[src/rtl/sound_sequencer.sv]
// Queues {sample, duration} sound requests and plays them back to back into the codec driver.
// Each sound starts with a fresh rising edge on sound_in, and a fixed silent gap separates consecutive sounds.
module sound_sequencer #(
    parameter int CLK_FREQ_HZ = 50_000_000,
    parameter int TICK_HZ     = 1000,
    parameter int FIFO_DEPTH  = 4,
    parameter int DUR_WIDTH   = 12,
    parameter int GAP_TICKS   = 20
) (
    input  logic                          clk,
    input  logic                          rst_n,
    input  logic                          req_valid,
    output logic                          req_ready,
    input  logic                          req_sample,
    input  logic [DUR_WIDTH-1:0]          req_duration,
    input  logic                          enable,
    input  logic                          abort,
    output logic                          sound_en,
    output logic                          sound_in,
    output logic                          sound_sample,
    output logic                          busy,
    output logic [$clog2(FIFO_DEPTH):0]   queue_count
);
    localparam int DIV = CLK_FREQ_HZ / TICK_HZ;
    localparam int PW  = (DIV > 1) ? $clog2(DIV) : 1;
    localparam int AW  = $clog2(FIFO_DEPTH);
    localparam int GW  = $clog2(GAP_TICKS + 1);
    localparam int CW  = (DUR_WIDTH > GW) ? DUR_WIDTH : GW;
    localparam logic [PW-1:0] PRESC_LAST = PW'(DIV - 1);
    localparam logic [CW-1:0] GAP_LOAD   = CW'(GAP_TICKS);
    localparam logic [AW:0]   FULL_COUNT = (AW + 1)'(FIFO_DEPTH);

    typedef enum logic [1:0] {
        ST_IDLE = 2'd0,
        ST_SKIP = 2'd1,
        ST_PLAY = 2'd2,
        ST_GAP  = 2'd3
    } state_t;

    typedef struct packed {
        logic                 sample;
        logic [DUR_WIDTH-1:0] dur;
    } entry_t;

    state_t        state_q, state_d;
    entry_t        fifo_mem_q [FIFO_DEPTH];
    entry_t        fifo_mem_d [FIFO_DEPTH];
    logic [AW-1:0] wr_ptr_q, wr_ptr_d;
    logic [AW-1:0] rd_ptr_q, rd_ptr_d;
    logic [AW:0]   count_q, count_d;
    logic [PW-1:0] presc_q, presc_d;
    logic [CW-1:0] cnt_q, cnt_d;
    logic          sample_q, sample_d;
    logic          sound_in_q, sound_in_d;
    logic          sound_en_q, sound_en_d;
    logic          push_s, pop_s, dispatch_s, tick_s, fifo_empty_s;
    entry_t        head_s;

    // A full FIFO refuses a push even if it pops in the same cycle
    assign req_ready    = (count_q != FULL_COUNT);
    assign push_s       = req_valid && req_ready && !abort;
    assign tick_s       = (presc_q == PRESC_LAST);
    assign fifo_empty_s = (count_q == '0);
    assign head_s       = fifo_mem_q[rd_ptr_q];

    // Sequencing FSM: tick countdown, dispatch of the FIFO head, output next values
    always_comb begin
        state_d    = state_q;
        cnt_d      = cnt_q;
        sample_d   = sample_q;
        pop_s      = 1'b0;
        dispatch_s = 1'b0;
        sound_in_d = 1'b0;
        sound_en_d = 1'b0;
        if (tick_s) begin
            presc_d = '0;
        end else begin
            presc_d = presc_q + PW'(1);
        end
        case (state_q)
            ST_IDLE, ST_SKIP: dispatch_s = 1'b1;
            ST_PLAY: begin
                if (tick_s && (cnt_q <= CW'(1))) begin
                    state_d = ST_GAP;
                    cnt_d   = GAP_LOAD;
                    presc_d = '0;
                end else if (tick_s) begin
                    cnt_d = cnt_q - CW'(1);
                end else begin
                    cnt_d = cnt_q;
                end
            end
            ST_GAP: begin
                if (tick_s && (cnt_q <= CW'(1))) begin
                    dispatch_s = 1'b1;
                end else if (tick_s) begin
                    cnt_d = cnt_q - CW'(1);
                end else begin
                    cnt_d = cnt_q;
                end
            end
            default: state_d = ST_IDLE;
        endcase
        // Zero-duration requests pass through SKIP without touching the outputs
        if (dispatch_s && !fifo_empty_s) begin
            pop_s = 1'b1;
            if (head_s.dur == '0) begin
                state_d = ST_SKIP;
            end else begin
                state_d  = ST_PLAY;
                cnt_d    = CW'(head_s.dur);
                sample_d = head_s.sample;
                presc_d  = '0;
            end
        end else if (dispatch_s) begin
            state_d = ST_IDLE;
        end else begin
            pop_s = 1'b0;
        end
        if (abort) begin
            state_d    = ST_IDLE;
            pop_s      = 1'b0;
            sound_en_d = 1'b0;
        end else begin
            sound_en_d = enable;
        end
        sound_in_d = (state_d == ST_PLAY);
    end

    // Request FIFO storage, pointers and occupancy
    always_comb begin
        fifo_mem_d = fifo_mem_q;
        wr_ptr_d   = wr_ptr_q;
        rd_ptr_d   = rd_ptr_q;
        count_d    = count_q;
        if (abort) begin
            wr_ptr_d = '0;
            rd_ptr_d = '0;
            count_d  = '0;
        end else begin
            if (push_s) begin
                fifo_mem_d[wr_ptr_q] = '{sample: req_sample, dur: req_duration};
                wr_ptr_d             = wr_ptr_q + AW'(1);
            end else begin
                wr_ptr_d = wr_ptr_q;
            end
            if (pop_s) begin
                rd_ptr_d = rd_ptr_q + AW'(1);
            end else begin
                rd_ptr_d = rd_ptr_q;
            end
            case ({push_s, pop_s})
                2'b10:   count_d = count_q + (AW + 1)'(1);
                2'b01:   count_d = count_q - (AW + 1)'(1);
                default: count_d = count_q;
            endcase
        end
    end

    // State and output registers
    always_ff @(posedge clk or negedge rst_n) begin
        if (!rst_n) begin
            state_q    <= ST_IDLE;
            fifo_mem_q <= '{default: '0};
            wr_ptr_q   <= '0;
            rd_ptr_q   <= '0;
            count_q    <= '0;
            presc_q    <= '0;
            cnt_q      <= '0;
            sample_q   <= 1'b0;
            sound_in_q <= 1'b0;
            sound_en_q <= 1'b0;
        end else begin
            state_q    <= state_d;
            fifo_mem_q <= fifo_mem_d;
            wr_ptr_q   <= wr_ptr_d;
            rd_ptr_q   <= rd_ptr_d;
            count_q    <= count_d;
            presc_q    <= presc_d;
            cnt_q      <= cnt_d;
            sample_q   <= sample_d;
            sound_in_q <= sound_in_d;
            sound_en_q <= sound_en_d;
        end
    end

    assign sound_in     = sound_in_q;
    assign sound_en     = sound_en_q;
    assign sound_sample = sample_q;
    assign queue_count  = count_q;
    assign busy         = (state_q != ST_IDLE) || !fifo_empty_s;

endmodule

[config.mk]
export PLATFORM = ihp-sg13g2
export DESIGN_NAME = sound_sequencer
export DESIGN_NICKNAME = d
export VERILOG_FILES = /design/src/rtl/sound_sequencer.sv
export SDC_FILE = /design/constraint.sdc
export NUM_CORES = 1
export LEC_CHECK = 0
export BUFFER_PORTS_ARGS = -buffer_cell sg13g2_buf_1
export CORE_MARGIN = 25
export CORE_UTILIZATION = 60
export DETAILED_ROUTE_END_ITERATION = 16
export PLACE_DENSITY = 0.83
export SLEW_MARGIN = 10
export SYNTH_ARGS = -nofsm -noshare
export SYNTH_HDL_FRONTEND = slang
export SYNTH_SLANG_ARGS = --single-unit
[constraint.sdc]
create_clock -name clk -period 1.7 [get_ports clk]
set_input_delay 0.085 -clock clk [delete_from_list [all_inputs] [get_ports clk]]
set_output_delay 0.085 -clock clk [all_outputs]
set_load 0.1 [all_outputs]
==> impl_metrics.tcl, run 1 <==
set metrics [dict create \
    nNetsFinal 475 \
    drt_iter0_markers 258 \
    synthDistinctLibCells 34 \
    postPlaceCellArea_sq_um 8549 \
    num_rows 30 \
    gp_congestion 0.4630 \
    max_freq_ghz 0.6051 \
    core_sq_um 13280 \
    clk_latency_ps 340 \
    clk_path_buf_depth 2 \
    min_period_ps 1653 \
    synth_area_sq_um 8301 \
    start_util_pct 62.50 \
    drt_pre_antenna_iters 4 \
    viasPerCell 6.655 \
    die_w_microns 167.6 \
    cts_post_setup_buffers_inserted 0 \
    drv_fanout 1 \
    post-route-drc-count 0 \
    layout-drive-gt1-share_pct 8.723 \
    cts_tree "built" \
    die_y_microns 167.6 \
    wl_per_cell_microns 29.48 \
    endpoint_kind "flop" \
    grt_pass1_wl_microns 22300 \
    die_area_sq_um 28100 \
    area_growth_pct 12.28 \
    cts.clk_slew.worst_paths_ps 40 \
    via_count 3128 \
    worst_pin_slew_ps 432.8 \
    syn_inst 384 \
    worst-path-max-fanout 6 \
    grt_pass1_vias 3276 \
    p_leak_nw 314.8 \
    rsz0062_at_grt "no" \
    hold_viol_final 0 \
    slew_violations 0 \
    maxCapViolations 0 \
    grtUsageTotal_pct 6.902 \
    status "finished, violations left" \
    grt_max_degree 17 \
    final-setup-viol-count 0 \
    crit_arrival_ps 1870 \
    avgSynthCellArea_sq_um 21.62 \
    cp-start-kind "flop" \
    io_buffers 25 \
    diodes 0 \
    syn_nets 402 \
    setup_tns_ps 0 \
    totalWireLength_microns 13850 \
    antenna_left 0 \
    yosysTopAreaCell "dfrbpq_1" \
    pin_count 26 \
    ys_ff_latch 92 \
    grt_overflow 0 \
    hold_class "primary input to async pin" \
    cts_htree_levels 4 \
    ys_top_cells_by_area "dfrbpq_1, mux2_1, mux4_1, xnor2_1, nor2_1" \
    ys_seq_area_share_pct 54.30 \
    synth_top_area_share_pct 54.30 \
    numCtsBuffers 17 \
    nWellTaps 0 \
    cts.sinks 92 \
    nFillCells 556 \
    path_class "flop to flop" \
    hpwl_microns 10210 \
    finalClockSkew_ps 4.793 \
    violations "fanout limit" \
    antenna_found_initial 0 \
    clockRootBuffer "buf_4" \
    layout_common_cells "dfrbpq_1, buf_1, mux2_1" \
    maxSlewHeadroom_pct 82.74 \
    max-vdd-ir-drop_uv 8950 \
    crit_required_ps 1920 \
    synth_warnings 1 \
    layout_commonest_cell "dfrbpq_1" \
    fin_crit_sh_pct 97.21 \
    finalInstanceArea_sq_um 9321 \
    p_per_area_nw_per_um2 742.4 \
]
[logic make-up (layout without fill, tap and decap cells)]
family                 count (synthesis)  after routing  synth area share [%]
AO/OA/AOI/OAI                         32             32                 3.802
XOR/XNOR                              27             27                 4.721
buffers and inverters                 41            127                 4.634
flip-flops                            92             92                 54.30
multiplexers                          70             70                 18.43
AND/OR/NAND/NOR                      122            122                 14.12
[sequential cells by signal, indices dropped and copies added, names as in the netlist]
register	count
presc_q	16
sound_en	1
sound_in	1
sound_sample	1
queue_count	3
wr_ptr_q	2
rd_ptr_q	2
cnt_q	12
state_q	2
fifo_mem_q	52
[critical path, cell delays in order, from the launching register on]
cell and delay, ps:
dfrbpq_1 220, nor4_2 220, nand4_1 170, or4_1 270, a221oi_1 290, buf_2 180
buf_1 130, nor2_1 60
[per-stage QoR]
stage	total power [mW]	hold slack, ps	std cells	setup WS [ps]	util, %
after floorplan	5.197	175.1	384	32.83	-
after global placement	5.466	233.6	420	89.61	64.26
after detailed placement	5.546	234.6	422	17.53	64.37
after CTS	6.910	100.7	470	0.03308	70.05
after global routing	7.200	95.81	470	2.320	70.18
final	6.920	84.61	470	47.49	70.18
[final timing paths]
check | cells past startpoint | start | to | slack, ps
max | 7 | cnt_q[5]$_DFF_PN0_ | presc_q[7]$_DFF_PN0_ | 50
min | 1 | rst_n | state_q[0]$_DFF_PN0_ | 80
max reg2reg | 7 | cnt_q[5]$_DFF_PN0_ | presc_q[7]$_DFF_PN0_ | 50
min reg2reg | 1 | fifo_mem_q[34]$_DFFE_PN0P_ | fifo_mem_q[34]$_DFFE_PN0P_ | 320
max in group asynchronous | 5 | rst_n | fifo_mem_q[45]$_DFFE_PN0P_ | 960
min in group clk | 3 | enable | sound_en$_DFF_PN0_ | 290
[Yosys cell counts]
cell and n:
a22oi_1 3, and2_1 7, buf_2 10, or3_1 2, nand2_1 26, nor2_1 30, nor4_1 10, xnor2_1 16
and3_1 5, or4_1 3, mux2_1 57, nand4_1 7, inv_1 8, nand3_1 6, nand3b_1 2, buf_4 7
o21ai_1 18, mux4_1 13, or2_1 2, nor2b_1 7, a221oi_1 1, a21o_2 1, xor2_1 11, buf_1 14
nor3_2 1, a21oi_2 1, nor3_1 4, dfrbpq_1 92, and4_1 3, buf_8 2, a21oi_1 7, nand2b_1 2
nor4_2 5, a21o_1 1
[power breakdown]
| part | switching (mW) | internal (mW) |
|---|---|---|
| combinational | 0.766 | 0.794 |
| clock | 0.567 | 0.790 |
| sequential | 0.304 | 3.70 |
| total | 1.64 | 5.28 |
[per-layer routing]
layer,vias to the layer above,part of all wire (%),wire length [microns],GRT usage (%)
Metal1,1594,-,-,-
Metal2,1465,57,7852,18.55
Metal3,69,40,5531,9.767
Metal4,0,3.4,470,0.3166
Metal5,-,0,0,0
[timing repair]
item | in CTS | in global routing
hold buffers | 16 | 0
hold endpoints to repair | 53 | 0
setup endpoints to repair | 6 | 14
pin swaps | 1 | 1
gates resized for setup | 0 | 4
[cell type report]
cell class | count | area, sq um | share of cell area, %
Sequential cell | 92 | 4512 | 48.41
Inverter | 8 | 43.55 | 0.4672
Multi-Input combinational cell | 251 | 3429 | 36.79
Clock buffer | 28 | 471.7 | 5.061
Clock inverter | 4 | 21.77 | 0.2336
Timing Repair Buffer | 87 | 841.9 | 9.033
Power figures use the tool's default switching activity.
==> run 2, diff against run 1 <==
--- a/config.mk
+++ b/config.mk
@@ -6,9 +6,10 @@
 export NUM_CORES = 1
 export LEC_CHECK = 0
 export BUFFER_PORTS_ARGS = -buffer_cell sg13g2_buf_1
-export CORE_MARGIN = 25
 export CORE_UTILIZATION = 60
+export CTS_BUF_LIST = sg13g2_buf_4
 export DETAILED_ROUTE_END_ITERATION = 16
+export MAX_ROUTING_LAYER = Metal4
 export PLACE_DENSITY = 0.83
 export SLEW_MARGIN = 10
 export SYNTH_ARGS = -nofsm -noshare
==> run 2 against run 1 <==
Compared with the run above: the run still ends with fanout limit unresolved; global-route usage rose by 3.9 points; wire length down 8.0%; utilization shrank 2.7 points; via count decreased by 1.2%; clock power shrank 36%; non-clock buffer count decreased by 19; critical path depth shrank 1; clock skew is 0.55 ps higher; count of clock-buffer cells in the layout fell by 11; setup slack improved by 65 ps; first-iteration DRC count down 30%.
==> impl_metrics.tcl, run 2 (same netlist as run 1, synthesis figures left out) <==
set metrics [dict create \
    status "finished, violations left" \
    violations "fanout limit" \
    crit_required_ps 1880 \
    worst_pin_slew_ps 417.2 \
    core_sq_um 13280 \
    reg2reg_setup_slack_ps 110 \
    power_mw 6.409 \
    final-setup-viol-count 0 \
    maxSlewHeadroom_pct 83.36 \
    cts_htree_levels 4 \
    p_per_area_nw_per_um2 715.5 \
    hold-path-cell-count 2 \
    p_leak_nw 325.9 \
    slowest_delay_ps 280 \
    grt_max_degree 17 \
    die_w_microns 152.6 \
    path_buf_inv 1 \
    cp-start-kind "flop" \
    top_register "fifo_mem_q" \
    crit_arrival_ps 1760 \
    slew_violations 0 \
    endpoint_kind "flop" \
    layout-drive-gt1-share_pct 9.756 \
    drt-metal2-wl_microns 7045 \
    drt_pre_antenna_iters 4 \
    max-vdd-ir-drop_uv 6596 \
    nNetsFinal 456 \
    finalClockSkew_ps 5.341 \
    crit_path_cell_trace "nor4_2, nand4_1, or4_1, a221oi_1, buf_2, mux2_1" \
    rsz0062_at_grt "no" \
    antenna_left 0 \
    area_growth_pct 7.913 \
    drt_iter0_markers 180 \
    grt_pass1_vias 3176 \
    reg2reg_depth 6 \
    clk_latency_ps 290 \
    numCtsBuffers 17 \
    layout_common_cells "dfrbpq_1, mux2_1, buf_1" \
    cts.clk_slew.worst_paths_ps 50 \
    slowest_stage "a221oi_1" \
    io_buffers 25 \
    cts_tree "built" \
    worstHoldStart "req_duration[3]" \
    max_freq_ghz 0.6301 \
    diodes 0 \
    antenna_found_initial 0 \
    clockRootBuffer "buf_4" \
    regToRegEndpoint "sound_sample$_DFFE_PN0P_" \
    drv_fanout 1 \
    grtUsageTotal_pct 10.77 \
    nFillCells 584 \
    grt_overflow 0 \
    grt_pass1_wl_microns 20700 \
    via_count 3090 \
    finalNonFillerCells 451 \
    post-route-drc-count 0 \
    cts_post_setup_buffers_inserted 0 \
    setup_tns_ps 0 \
    nWellTaps 0 \
    place_inst 415 \
    metal3RoutedLength_microns 5188 \
    min_period_ps 1587 \
    num_rows 30 \
    fin_crit_sh_pct 93.36 \
    hpwl_microns 9762 \
    timing.rr.start "cnt_q[5]$_DFF_PN0_" \
    routed-wl-metal4_microns 513 \
    hold_class "primary input to flop" \
    die_area_sq_um 23290 \
    min_to "fifo_mem_q[16]$_DFFE_PN0P_" \
    worst-path-max-fanout 6 \
    totalWireLength_microns 12750 \
    path_class "flop to flop" \
    wl_per_cell_microns 28.27 \
    layout_commonest_cell "dfrbpq_1" \
    pin_count 26 \
    critical_path.top_delay_family "simple AND/OR/NAND/NOR gates" \
    clk_path_buf_depth 2 \
    largest_reg_flops 52 \
    hold_viol_final 0 \
    gp_congestion 0.5655 \
    die_y_microns 152.6 \
    cts.sinks 92 \
    viasPerCell 6.851 \
    reg.largest.list "fifo_mem_q: 52 flops, presc_q: 16 flops, cnt_q: 12 flops" \
    start_util_pct 62.50 \
    maxCapViolations 0 \
]
## run 2: cell types whose count changed in the layout (fill, tap and decap cells not counted), sizes merged
cell	previous run	this run
buf	99	81
dlygate4sd3	16	4
inv	12	23
## run 2: how the worst max path moves through the flow
stage	startpoint	to	slack (ps)	cells past startpoint
2_1_floorplan	queue_count[0]$_DFFE_PN0P_	fifo_mem_q[10]$_DFFE_PN0P_	30	8
3_3_place_gp	cnt_q[2]$_DFF_PN0_	sound_sample$_DFFE_PN0P_	90	6
3_5_place_dp	cnt_q[2]$_DFF_PN0_	presc_q[12]$_DFF_PN0_	20	7
4_1_cts	cnt_q[2]$_DFF_PN0_	presc_q[2]$_DFF_PN0_	2	7
5_1_grt	cnt_q[5]$_DFF_PN0_	presc_q[7]$_DFF_PN0_	6	7
6_report	cnt_q[5]$_DFF_PN0_	sound_sample$_DFFE_PN0P_	110	6
## run 2: final cells by class
class	count	area [sq um]	area share (%)
clock inverters	15	81.65	0.9115
inverters	8	43.55	0.4861
multi-input cells	251	3440	38.40
flip-flops and latches	92	4512	50.37
repair buffers	68	633.2	7.069
clock buffers	17	246.8	2.755
## run 2: repair_timing
item                                   CTS  global route
hold buffers                             1             3
resized for setup                        0             9
setup endpoints to repair                0            21
endpoints found under the hold margin    1             6
## run 2: worst reg2reg max path, delay by kind of cell (launching register included)
family	cells	stage delay [ps]
simple gates	3	610
compound gates	1	280
flops	1	230
mux	1	170
buf+inv	1	190
## run 2: through the flow
stage                     area [sq um]  hold WS (ps)  util, %  worst slack [ps]
after floorplan                   8314         175.1        -             32.83
after global placement            8519         233.0    64.14             85.51
after detailed placement          8519         233.5    64.14             24.22
after CTS                         8863         3.102    66.74             2.353
after global routing              8958        0.4682    67.45             6.191
final                             8958         20.35    67.45             112.9
## run 2: metal layers
metal	share of wire, %	global-route usage (%)	vias up
Metal1	-	-	1561
Metal2	55	21.19	1423
Metal3	41	11.03	106
Metal4	4.0	0	0
Metal5	0	-	-
## run 2: power by group
group | total, mW | internal, mW | switching [mW]
clock network | 0.867 | 0.392 | 0.475
logic | 1.55 | 0.788 | 0.766
registers | 3.99 | 3.69 | 0.297
total | 6.41 | 4.87 | 1.54
